==> src/rtl/uart_pkg.sv <==
// Shared types and constants for the UART receive path.
package uart_pkg;

    // Receiver frame-tracking states.
    typedef enum logic [2:0] {
        ST_IDLE,
        ST_START,
        ST_DATA,
        ST_PARITY,
        ST_STOP
    } uart_rx_state_e;

    // Oversampling ratio of the rxd_ena strobe relative to the bit rate.
    localparam int OSR   = 16;
    localparam int SMP_W = $clog2(OSR);

    // Sample points within one bit: the three centre samples vote, the
    // decision lands on the last of them, and the bit ends on SMP_LAST.
    localparam logic [SMP_W-1:0] SMP_MID_LO = SMP_W'(7);
    localparam logic [SMP_W-1:0] SMP_MID    = SMP_W'(8);
    localparam logic [SMP_W-1:0] SMP_MID_HI = SMP_W'(9);
    localparam logic [SMP_W-1:0] SMP_LAST   = SMP_W'(15);

    // 2-of-3 vote used for every bit decision.
    function automatic logic majority3(input logic a, input logic b, input logic c);
        return (a & b) | (a & c) | (b & c);
    endfunction

endpackage

==> src/rtl/uart_rx_sync.sv <==
// Multi-flop synchroniser for an asynchronous single-bit input. The reset
// value is a parameter so an idle-high line does not look like an edge when
// reset is released.
module uart_rx_sync #(
    parameter int   STAGES  = 2,
    parameter logic RST_VAL = 1'b1
) (
    input  logic clki,
    input  logic rst_n,
    input  logic d,
    output logic q
);

    logic [STAGES-1:0] sync_reg;

    // Shift the asynchronous input through the flop chain every clock.
    always_ff @(posedge clki) begin
        if (!rst_n) begin
            sync_reg <= {STAGES{RST_VAL}};
        end else begin
            sync_reg <= {sync_reg[STAGES-2:0], d};
        end
    end

    assign q = sync_reg[STAGES-1];

endmodule

==> src/rtl/uart_rx.sv <==
// UART receiver: 16x oversampled, majority-voted bit decisions, optional
// parity, one stop bit, and a valid/ready output holding one frame with
// overrun reporting when a completed frame cannot be stored.
module uart_rx
    import uart_pkg::*;
#(
    parameter int DATA_BITS  = 8,
    parameter int PARITY_EN  = 0,
    parameter int PARITY_ODD = 0
) (
    input  logic                 clki,
    input  logic                 rst_n,
    input  logic                 rxd_ena,
    input  logic                 rxd,
    output logic [DATA_BITS-1:0] rx_data,
    output logic                 rx_valid,
    input  logic                 rx_ready,
    output logic                 frame_err,
    output logic                 parity_err,
    output logic                 overrun
);

    // Bit counter covers up to 8 data bits (index 0..7).
    localparam int                   BIT_CNT_W = 3;
    localparam logic [BIT_CNT_W-1:0] LAST_BIT  = BIT_CNT_W'(DATA_BITS - 1);
    localparam logic                 PAR_EN    = (PARITY_EN != 0);
    localparam logic                 PAR_ODD   = (PARITY_ODD != 0);

    logic rxs;

    uart_rx_sync #(
        .STAGES  (2),
        .RST_VAL (1'b1)
    ) u_sync (
        .clki  (clki),
        .rst_n (rst_n),
        .d     (rxd),
        .q     (rxs)
    );

    uart_rx_state_e        state_reg;
    logic [SMP_W-1:0]      smp_cnt_reg;
    logic [BIT_CNT_W-1:0]  bit_cnt_reg;
    logic                  last_rxs_reg;
    logic                  smp_lo_reg;
    logic                  smp_mid_reg;
    logic [DATA_BITS-1:0]  shreg_reg;
    logic                  par_bad_reg;

    logic [DATA_BITS-1:0]  rx_data_reg;
    logic                  rx_valid_reg;
    logic                  frame_err_reg;
    logic                  parity_err_reg;
    logic                  overrun_reg;

    logic bit_maj;
    logic at_decision;
    logic at_last;
    logic commit;

    // The vote combines the two stored centre samples with the live third one,
    // so the decision is available on the SMP_MID_HI strobe itself.
    assign bit_maj     = majority3(smp_lo_reg, smp_mid_reg, rxs);
    assign at_decision = (smp_cnt_reg == SMP_MID_HI);
    assign at_last     = (smp_cnt_reg == SMP_LAST);
    assign commit      = rxd_ena && (state_reg == ST_STOP) && at_decision;

    // Frame FSM: tracks bit position and deserialises, advancing only on strobes.
    always_ff @(posedge clki) begin
        if (!rst_n) begin
            state_reg    <= ST_IDLE;
            smp_cnt_reg  <= '0;
            bit_cnt_reg  <= '0;
            last_rxs_reg <= 1'b1;
            smp_lo_reg   <= 1'b1;
            smp_mid_reg  <= 1'b1;
            shreg_reg    <= '0;
            par_bad_reg  <= 1'b0;
        end else if (rxd_ena) begin
            last_rxs_reg <= rxs;
            smp_cnt_reg  <= smp_cnt_reg + 1'b1;
            if (smp_cnt_reg == SMP_MID_LO) begin
                smp_lo_reg <= rxs;
            end
            if (smp_cnt_reg == SMP_MID) begin
                smp_mid_reg <= rxs;
            end

            case (state_reg)
                ST_IDLE: begin
                    // Only a high-to-low transition starts a frame, so a line
                    // held low (break) cannot retrigger reception.
                    if (!rxs && last_rxs_reg) begin
                        state_reg   <= ST_START;
                        smp_cnt_reg <= SMP_W'(1);
                        par_bad_reg <= 1'b0;
                    end else begin
                        smp_cnt_reg <= '0;
                    end
                end

                ST_START: begin
                    if (at_decision && bit_maj) begin
                        // Glitch shorter than half a bit: not a real start.
                        state_reg   <= ST_IDLE;
                        smp_cnt_reg <= '0;
                    end else if (at_last) begin
                        state_reg   <= ST_DATA;
                        bit_cnt_reg <= '0;
                    end
                end

                ST_DATA: begin
                    if (at_decision) begin
                        shreg_reg[bit_cnt_reg] <= bit_maj;
                    end
                    if (at_last) begin
                        if (bit_cnt_reg == LAST_BIT) begin
                            state_reg <= PAR_EN ? ST_PARITY : ST_STOP;
                        end else begin
                            bit_cnt_reg <= bit_cnt_reg + 1'b1;
                        end
                    end
                end

                ST_PARITY: begin
                    if (at_decision) begin
                        par_bad_reg <= (^shreg_reg) ^ bit_maj ^ PAR_ODD;
                    end
                    if (at_last) begin
                        state_reg <= ST_STOP;
                    end
                end

                ST_STOP: begin
                    // Leave mid-stop-bit so the next start edge has half a
                    // bit of slack against clock mismatch.
                    if (at_decision) begin
                        state_reg   <= ST_IDLE;
                        smp_cnt_reg <= '0;
                    end
                end

                default: begin
                    state_reg   <= ST_IDLE;
                    smp_cnt_reg <= '0;
                end
            endcase
        end
    end

    // Output holding register: commit a frame, drop it on overrun, or clear on accept.
    always_ff @(posedge clki) begin
        if (!rst_n) begin
            rx_data_reg    <= '0;
            rx_valid_reg   <= 1'b0;
            frame_err_reg  <= 1'b0;
            parity_err_reg <= 1'b0;
            overrun_reg    <= 1'b0;
        end else begin
            overrun_reg <= 1'b0;
            if (commit) begin
                if (rx_valid_reg && !rx_ready) begin
                    // Held frame not yet taken: keep it, lose the new one.
                    overrun_reg <= 1'b1;
                end else begin
                    // Covers the same-cycle accept case too: valid stays set.
                    rx_data_reg    <= shreg_reg;
                    frame_err_reg  <= ~bit_maj;
                    parity_err_reg <= par_bad_reg;
                    rx_valid_reg   <= 1'b1;
                end
            end else if (rx_valid_reg && rx_ready) begin
                rx_valid_reg <= 1'b0;
            end
        end
    end

    assign rx_data    = rx_data_reg;
    assign rx_valid   = rx_valid_reg;
    assign frame_err  = frame_err_reg;
    assign parity_err = parity_err_reg;
    assign overrun    = overrun_reg;

endmodule

==> config.mk <==
export PLATFORM = ihp-sg13g2
export DESIGN_NAME = uart_rx
export DESIGN_NICKNAME = d
export VERILOG_FILES = /design/src/rtl/uart_pkg.sv /design/src/rtl/uart_rx_sync.sv /design/src/rtl/uart_rx.sv
export SDC_FILE = /design/constraint.sdc
export NUM_CORES = 1
export LEC_CHECK = 0
export ABC_AREA = 0
export BUFFER_PORTS_ARGS = -buffer_cell sg13g2_buf_2
export CORE_MARGIN = 22
export CORE_UTILIZATION = 40
export DETAILED_ROUTE_END_ITERATION = 10
export GPL_TIMING_DRIVEN = 1
export SLEW_MARGIN = 20
export SYNTH_ARGS = -nofsm -noshare
export SYNTH_HDL_FRONTEND = slang
export SYNTH_SLANG_ARGS = --single-unit
export TNS_END_PERCENT = 50
==> constraint.sdc <==
create_clock -name clki -period 1.73 [get_ports clki]
set_input_delay 0.519 -clock clki [delete_from_list [all_inputs] [get_ports clki]]
set_output_delay 0.519 -clock clki [all_outputs]
set_load 0.02 [all_outputs]
After elaboration in Yosys (flattened, before gate mapping)
Cells that the tools add are included.
{ "word_totals": {"reg_bits": 36, "latch_bits": 0, "mem_bits_rw": 0, "rom_bits": 0, "input_bits": 5, "out_inout_bits": 12, "word_cells": 97, "mem_count": 0} }
{ "classes": {"add_sub_neg": 2, "multipliers": 0, "div_mod_pow": 0, "n_lt_le_gt_ge": 2, "eq_ne": 20, "shift": 0, "n_mux": 27, "n_bitwise": 8, "n_reduce_logical": 24} }
{ "ops": {"columns": ["operator", "n"], "rows": [
  ["$mux W3", 11],
  ["$ne A2 B2 Y1 const B", 10],
  ["$pmux W4 S4", 1],
  ["$pmux W3 S5", 1],
  ["$eq A4 B4 Y1 const B", 3],
  ["$reduce_and A2 Y1", 5],
  ["$bwmux W8", 1],
  ["$mux W1", 8],
  ["$mux W4", 2],
  ["$reduce_xor A8 Y1", 1],
  ["$logic_and A1 B1 Y1", 7],
  ["$reduce_and A7 Y1", 1],
  ["$eq A3 B2 Y1 const B", 2],
  ["$eq A3 B3 Y1 const B", 2],
  ["$pmux W3 S2", 1],
  ["$reduce_and A6 Y1", 1],
  ["$reduce_bool A2 Y1", 3],
  ["$add A4 B1 Y4 const B", 1],
  ["$eq A4 B3 Y1 const B", 1],
  ["$lt A3 B4 Y1 const B", 1],
  ["$reduce_and A4 Y1", 1],
  ["$add A3 B1 Y3 const B", 1],
  ["$and A1 B1 Y1", 3],
  ["$demux W1 S3", 1],
  ["other kinds (11)", 14]
]} }

Logic depth before layout (Yosys ltp)
Gate-level depths: netlist (run 1).
{ "depth": {"word_depth": 6, "depth_mapped": 7, "depth_no_buf": 5} }

Modules after synthesis
A second synthesis (run 1) with hierarchy kept.
{ "hier_totals": {"cells_unflattened": 222, "area_unflattened_um2": 3539.8} }
{ "modules_own_cells": {"columns": ["mod", "n_inst", "cells_each", "area_each_um2", "seq_area_each_um2"], "rows": [
  ["uart_rx", 1, 217, 3416.4, 1665.6],
  ["uart_rx_sync", 1, 5, 123.4, 98.0]
]} }

Worst setup path after synthesis (run 1)
Ideal clock, no wire load.
{ "synth_timing": {"kind": "input-to-reg", "from": "input rxd_ena", "to": "register rx_data_reg[7] (netlist: rx_data[7])", "setup_ps": 117, "arrival_ps": 1340, "required_time_ps": 1613, "path_slack_ps": 273, "path_stages": 7, "n_path_buf": 2, "cell_sequence": "buf_8 > nand2_2 > nor3_2 > nand3_1 > buf_4 > mux2_1 > and2_1"} }
{ "synth_between": {"elab_chain_cells": 3} }
{ "synth_lines": {"columns": ["element", "line", "rtl"], "rows": [
  ["from (decl)", "uart_rx.sv:13", "input logic rxd_ena,"],
  ["$logic_and A1 B1 Y1 (2 in series)", "uart_rx.sv:66", "assign commit = rxd_ena && (state_reg == ST_STOP) && at_decision;"],
  ["$reduce_and A2 Y1 (no source line)", null, null],
  ["to (signal assigned)", "uart_rx.sv:168", "rx_data_reg <= shreg_reg;"],
  ["to (decl)", "uart_rx.sv:50", "logic [DATA_BITS-1:0] rx_data_reg;"]
]} }
Every way passes these cells.
A chain may end at the register's enable or synchronous reset.

Final worst setup path (run 1)
{ "layout_timing": {"from": "input rxd_ena", "to": "register state_reg[1]"} }
{ "layout_between": {"elab_chain_cells": 1} }
{ "layout_lines": {"columns": ["element", "line", "rtl"], "rows": [
  ["$reduce_and A7 Y1 (no source line)", null, null],
  ["to (signal assigned)", "uart_rx.sv:119", "state_reg <= PAR_EN ? ST_PARITY : ST_STOP;"],
  ["to (decl)", "uart_rx.sv:41", "uart_rx_state_e state_reg;"]
]} }
Every way passes these cells.

==> reports/qor.txt, run 1 <==
Max clock buf depth: 2
N_diodes: 0
Max H-tree Level: 3
Most frequent cell after synthesis: dfrbpq_1
Min-Delay Path Class: flip-flop to flip-flop
CP Launch Type: primary input
RSZ-0062 raised after global routing: no
Synth area leader: dfrbpq_1
Residual DRC: 0
Via count: 1591
Yosys reg bits: 36
DR vias/cell: 5.70
Synth cell count leaders: dfrbpq_1, and2_1, mux2_1, a21oi_1, nand3_1
CP max-delay cell: buf_1
Worst-Skew Late Latency: 220 ps
Final #Nets: 282
Drt total wl: 5810 um
Syn-to-layout area delta: 15.2%
Routed Antenna Nets: 0
Detailed Place HPWL: 4450 um
CTS tree: built
Mapped cell area: 0.00362 mm2
Tap Count: 0
Final Max Tran Viols: 0
Hold Crit Depth: 1
Num CTS Buffers: 9
PD cells: 375 mW/mm2
Crit path depth: 7
Yosys cell types: 34
Area contributors post-synth: dfrbpq_1, mux2_1, and2_1
Die H: 139 um
Register area share after synthesis: 0.487
Worst slew pin tran: 254 ps
Synth Flop Type: dfrbpq_1
Drt first-iter violations: 107
Avg WL per Cell: 20.8 um
Vias in the first global route: 1687
Max-Cap Viols: 0
VDD IR max: 4.89 mV
CP endpoint kind: flip-flop
Die Area: 0.0194 mm2
Clock root cell: buf_4
Final count of hold timing violations: 0
Avg Cell Area, Syn: 17.2 um2
CTS Hold Bufs: 0
Critical path type: primary input to flip-flop
CP required: 1820 ps
Fin crit period: 1360 ps
IO Port Bufs: 16
Yosys warnings: 1
Clk_skew: 5.45 ps
Area fraction of the dominant cell type after synthesis: 0.487
Postcts setup bufs: 0
Area of the multi-input gates: 0.00169 mm2
Site Rows: 24
Worst path cell trace: buf_2 -> buf_1 -> inv_1 -> a21o_1 -> a221oi_1 -> nand4_1 -> a21oi_1
Pin count of the biggest net entering global routing: 9
Syn Inst Count: 211
Final cell count without fillers: 279
Global placement routability congestion: 0.487
CTS clk-pin slew, worst paths: 40 ps
Die W: 139 um
Fmax: 0.735 GHz
Setup tns final: 0 ps
Max-Slew Margin vs Limit: 0.899
CORE AREA: 0.00862 mm2
Critical Path AT: 1450 ps
CP peak stage delay: 170 ps
First-pass GRT wire length: 9840 um
Detailed Routing Iterations Pass 1: 4
Layout Utilization: 0.484
Fill cells: 507
Layout cell share with drive strength beyond 1: 0.125
Pleak: 294 nW
GRT Total Usage: 0.0449
Clock sink count: 36
Initial Util: 0.420
Worst R2R Path Depth: 6
Overflow after GRT: 0
Max-fanout violation count: 0
Top Family by Delay on Critical Path: buffers and inverters
Buf/Inv on CP: 3
Final Setup Violations: 0
CTS resizes: 0
Final cycle utilization of the critical path: 0.786
Placed insts: 266
Antenna violations before repair: 0
Status: finished clean
I/O pin cnt: 17
Seq. cell area: 0.00176 mm2
Worst-path fanout max: 8
-- final cells by class --
| type | instances | area share |
|---|---|---|
| clock buffer | 9 | 0.0313 |
| clock inverter | 4 | 0.00522 |
| inverter | 9 | 0.0117 |
| multi-input combinational | 154 | 0.406 |
| sequential | 36 | 0.423 |
| tie | 36 | 0.0626 |
| timing repair buffer | 31 | 0.0609 |
-- power by group --
group	switching (mW)	internal [mW]
Clock	0.193	0.197
Sequential	0.00564	1.12
Combinational	0.0345	0.0150
-- routing by layer --
layer   up-vias  GRT usage  wire length, um
Metal3       37     0.0793             2830
Metal2      697      0.102             2800
Metal4        2   0.000241              172
Metal1      855          -                -
Metal5        -          0                2
-- cells by family after synthesis --
logic type / Yosys count / share of synthesized area
and+or+nand+nor: 96 / 0.250
DFF: 36 / 0.487
AOI/OAI and AO/OA: 29 / 0.0822
buffers and inverters: 20 / 0.0436
muxes: 19 / 0.0957
xor gates and xnor gates: 10 / 0.0401
other: 1 / 0.00200
-- worst register-to-register path, stage by stage (launching register included) --
cell and delay, ps:
dfrbpq_1 220, buf_1 150, and4_2 230, nand2_1 80, a21oi_1 180, nand3_1 120, a221oi_1 190
-- per-stage QoR --
| stage | hold WS [ps] | setup WS [ps] | total power [mW] | area (um2) |
|---|---|---|---|---|
| after CTS | 277 | 397 | 1.58 | 4170 |
| after global placement | 259 | 187 | 1.19 | 4020 |
| after floorplan | 253 | 273 | 1.18 | 3880 |
| after global routing | 294 | 297 | 1.62 | 4170 |
| after detailed placement | 264 | 197 | 1.19 | 4020 |
| final | 275 | 370 | 1.56 | 4170 |
-- cells in the final DEF (no fill, tap or decap), types with 6 or more instances in the layout --
cell type and instances:
inv_1 13, nand2_1 12, mux2_1 18, nor2_1 10, a21oi_1 16, dfrbpq_1 36, nand3_1 13, tiehi 36
nand4_1 8, xnor2_1 8, and2_1 21, nand2b_1 9, nor3_1 6, buf_4 9, buf_1 15, buf_2 16
-- path summary, 6_finish.rpt --
path	start	to	slack, ps
setup / recovery	rxd_ena	state_reg[1]	370
hold / removal	u_sync.sync_reg[0]	u_sync.sync_reg[1]	270
setup reg to reg	smp_cnt_reg[1]	bit_cnt_reg[1]	400
hold reg to reg	u_sync.sync_reg[0]	u_sync.sync_reg[1]	270
Power figures use the tool's default switching activity.
==> run 2: changes to the inputs <==
clock period = 1.3 ns   (was 1.73 ns; I/O delays follow)
==> run 2 against run 1 <==
- critical path depth fell by 1
- via count grew 1.1%
- clock-buffer cell count did not move
- core utilization up 1.2 points
- first-iteration DRC count down 27%
- final cell count grew 4.3%
- sequential cell count unchanged
- setup slack worse by 310 ps
==> reports/qor.txt, run 2 (synthesis gave the netlist of run 1 again) <==
Final #Nets: 294 (was 282)
Clk_skew: 9.84 ps (was 5.45 ps)
CORE AREA: 0.00862 mm2 (unchanged)
CTS tree: built (unchanged)
Avg WL per Cell: 20.7 um (was 20.8 um)
Final Setup Violations: 0 (unchanged)
Clock root cell: buf_4 (unchanged)
Final count of hold timing violations: 0 (unchanged)
Drt total wl: 6030 um (was 5810 um)
Fin crit period: 1240 ps
CP Launch Type: flip-flop (was primary input)
Tap Count: 0 (unchanged)
I/O pin cnt: 17 (unchanged)
Min-Delay Path Class: flip-flop to flip-flop (unchanged)
Status: finished clean (unchanged)
Critical path type: flip-flop to flip-flop (was primary input to flip-flop)
Overflow after GRT: 0 (unchanged)
Worst slew pin tran: 271 ps (was 254 ps)
Routed Antenna Nets: 0 (unchanged)
CP required: 1400 ps (was 1820 ps)
Die Area: 0.0194 mm2 (unchanged)
Die W: 139 um (unchanged)
Fill cells: 524 (was 507)
CTS Hold Bufs: 0 (unchanged)
Commonest non-fill, non-tap cells in the layout: dfrbpq_1, tiehi, buf_1, and2_1, buf_2 (was dfrbpq_1, tiehi, and2_1, mux2_1)
Final Max Tran Viols: 0 (unchanged)
Global placement routability congestion: 0.477 (was 0.487)
Detailed Routing Iterations Pass 1: 4 (unchanged)
Max-Slew Margin vs Limit: 0.892 (was 0.899)
Worst-path fanout max: 7 (was 8)
Vias in the first global route: 1670 (was 1687)
Layout Utilization: 0.496 (was 0.484)
Num CTS Buffers: 9 (unchanged)
Max H-tree Level: 3 (unchanged)
Residual DRC: 0 (unchanged)
PD cells: 490 mW/mm2 (was 375 mW/mm2)
IO Port Bufs: 16 (unchanged)
Layout cell share with drive strength beyond 1: 0.141 (was 0.125)
First-pass GRT wire length: 9840 um (unchanged)
Worst-Skew Late Latency: 230 ps (was 220 ps)
Max-Cap Viols: 0 (unchanged)
Site Rows: 24 (unchanged)
Pin count of the biggest net entering global routing: 9 (unchanged)
Antenna violations before repair: 0 (unchanged)
Die H: 139 um (unchanged)
Clock sink count: 36 (unchanged)
DR vias/cell: 5.53 (was 5.70)
GRT Total Usage: 0.0460 (was 0.0449)
Max clock buf depth: 2 (unchanged)
Via count: 1608 (was 1591)
Syn-to-layout area delta: 18.2% (was 15.2%)
Detailed Place HPWL: 4620 um (was 4450 um)
Initial Util: 0.420 (unchanged)
N_diodes: 0 (unchanged)
Drt first-iter violations: 78 (was 107)
Max-fanout violation count: 0 (unchanged)
VDD IR max: 3.84 mV (was 4.89 mV)
Fin worst setup slack: 63.0 ps (was 370 ps)
CTS clk-pin slew, worst paths: 40 ps (about the same)
Final cycle utilization of the critical path: 0.952
Fmax: 0.808 GHz
Critical Path AT: 1340 ps (was 1450 ps)
Setup WS pre-CTS: -9.00 ps (was 197 ps)
CP endpoint kind: flip-flop (unchanged)
Pleak: 284 nW (was 294 nW)
==> run 2: cell count changes in the layout (fill, tap and decap cells not counted), sizes merged <==
cell	delta
buf	+12
==> run 2: metrics by stage <==
step	hold slack [ps]	power, mW	TNS (ps)	std cells	area [um2]
5_1_grt	301	2.17	-2.49	291	4280
3_5_place_dp	265	1.59	-15.0	276	4110
4_1_cts	294	2.12	0	289	4260
6_report	286	2.10	0	291	4280
3_3_place_gp	265	1.58	0	276	4110
2_1_floorplan	253	1.57	-160	246	3900
==> run 2: final timing paths <==
path	from	endpoint	slack, ps	depth (start not counted)
worst max register to register	state_reg[1]	state_reg[1]	60	6
worst max-delay path	state_reg[1]	state_reg[1]	60	6
worst min register to register	u_sync.sync_reg[0]	u_sync.sync_reg[1]	290	1
worst min-delay path	u_sync.sync_reg[0]	u_sync.sync_reg[1]	290	1
==> run 2: repair_timing <==
action	CTS	global route
setup buffers	0	2
setup endpoints to repair	0	6
gates resized for setup	0	1
==> run 2: worst max-delay path: stages (launching register included) <==
cell	delay (ps)
dfrbpq_1	260
nand2b_1	190
nor2_2	190
a221oi_1	150
buf_1	120
a21o_1	120
a21oi_1	70
==> run 2: final cells by class <==
class / count / area [um2] / share of cell area
sequential: 36 / 1760 / 0.412
multi-input combinational: 154 / 1700 / 0.397
timing repair buffer: 43 / 356 / 0.0831
tie: 36 / 261 / 0.0610
clock buffer: 9 / 131 / 0.0305
inverter: 9 / 49.0 / 0.0114
clock inverter: 4 / 21.8 / 0.00509
==> run 2: metal layers <==
metal	track usage	routed length, um	vias to the layer above
Metal1	-	-	884
Metal5	0	0	-
Metal2	0.111	3160	699
Metal4	0	80	0
Metal3	0.0773	2790	25
==> run 2: power by group <==
group	switching (mW)	internal (mW)
logic	0.0488	0.0241
registers	0.00753	1.49
clock network	0.267	0.263
total	0.324	1.78
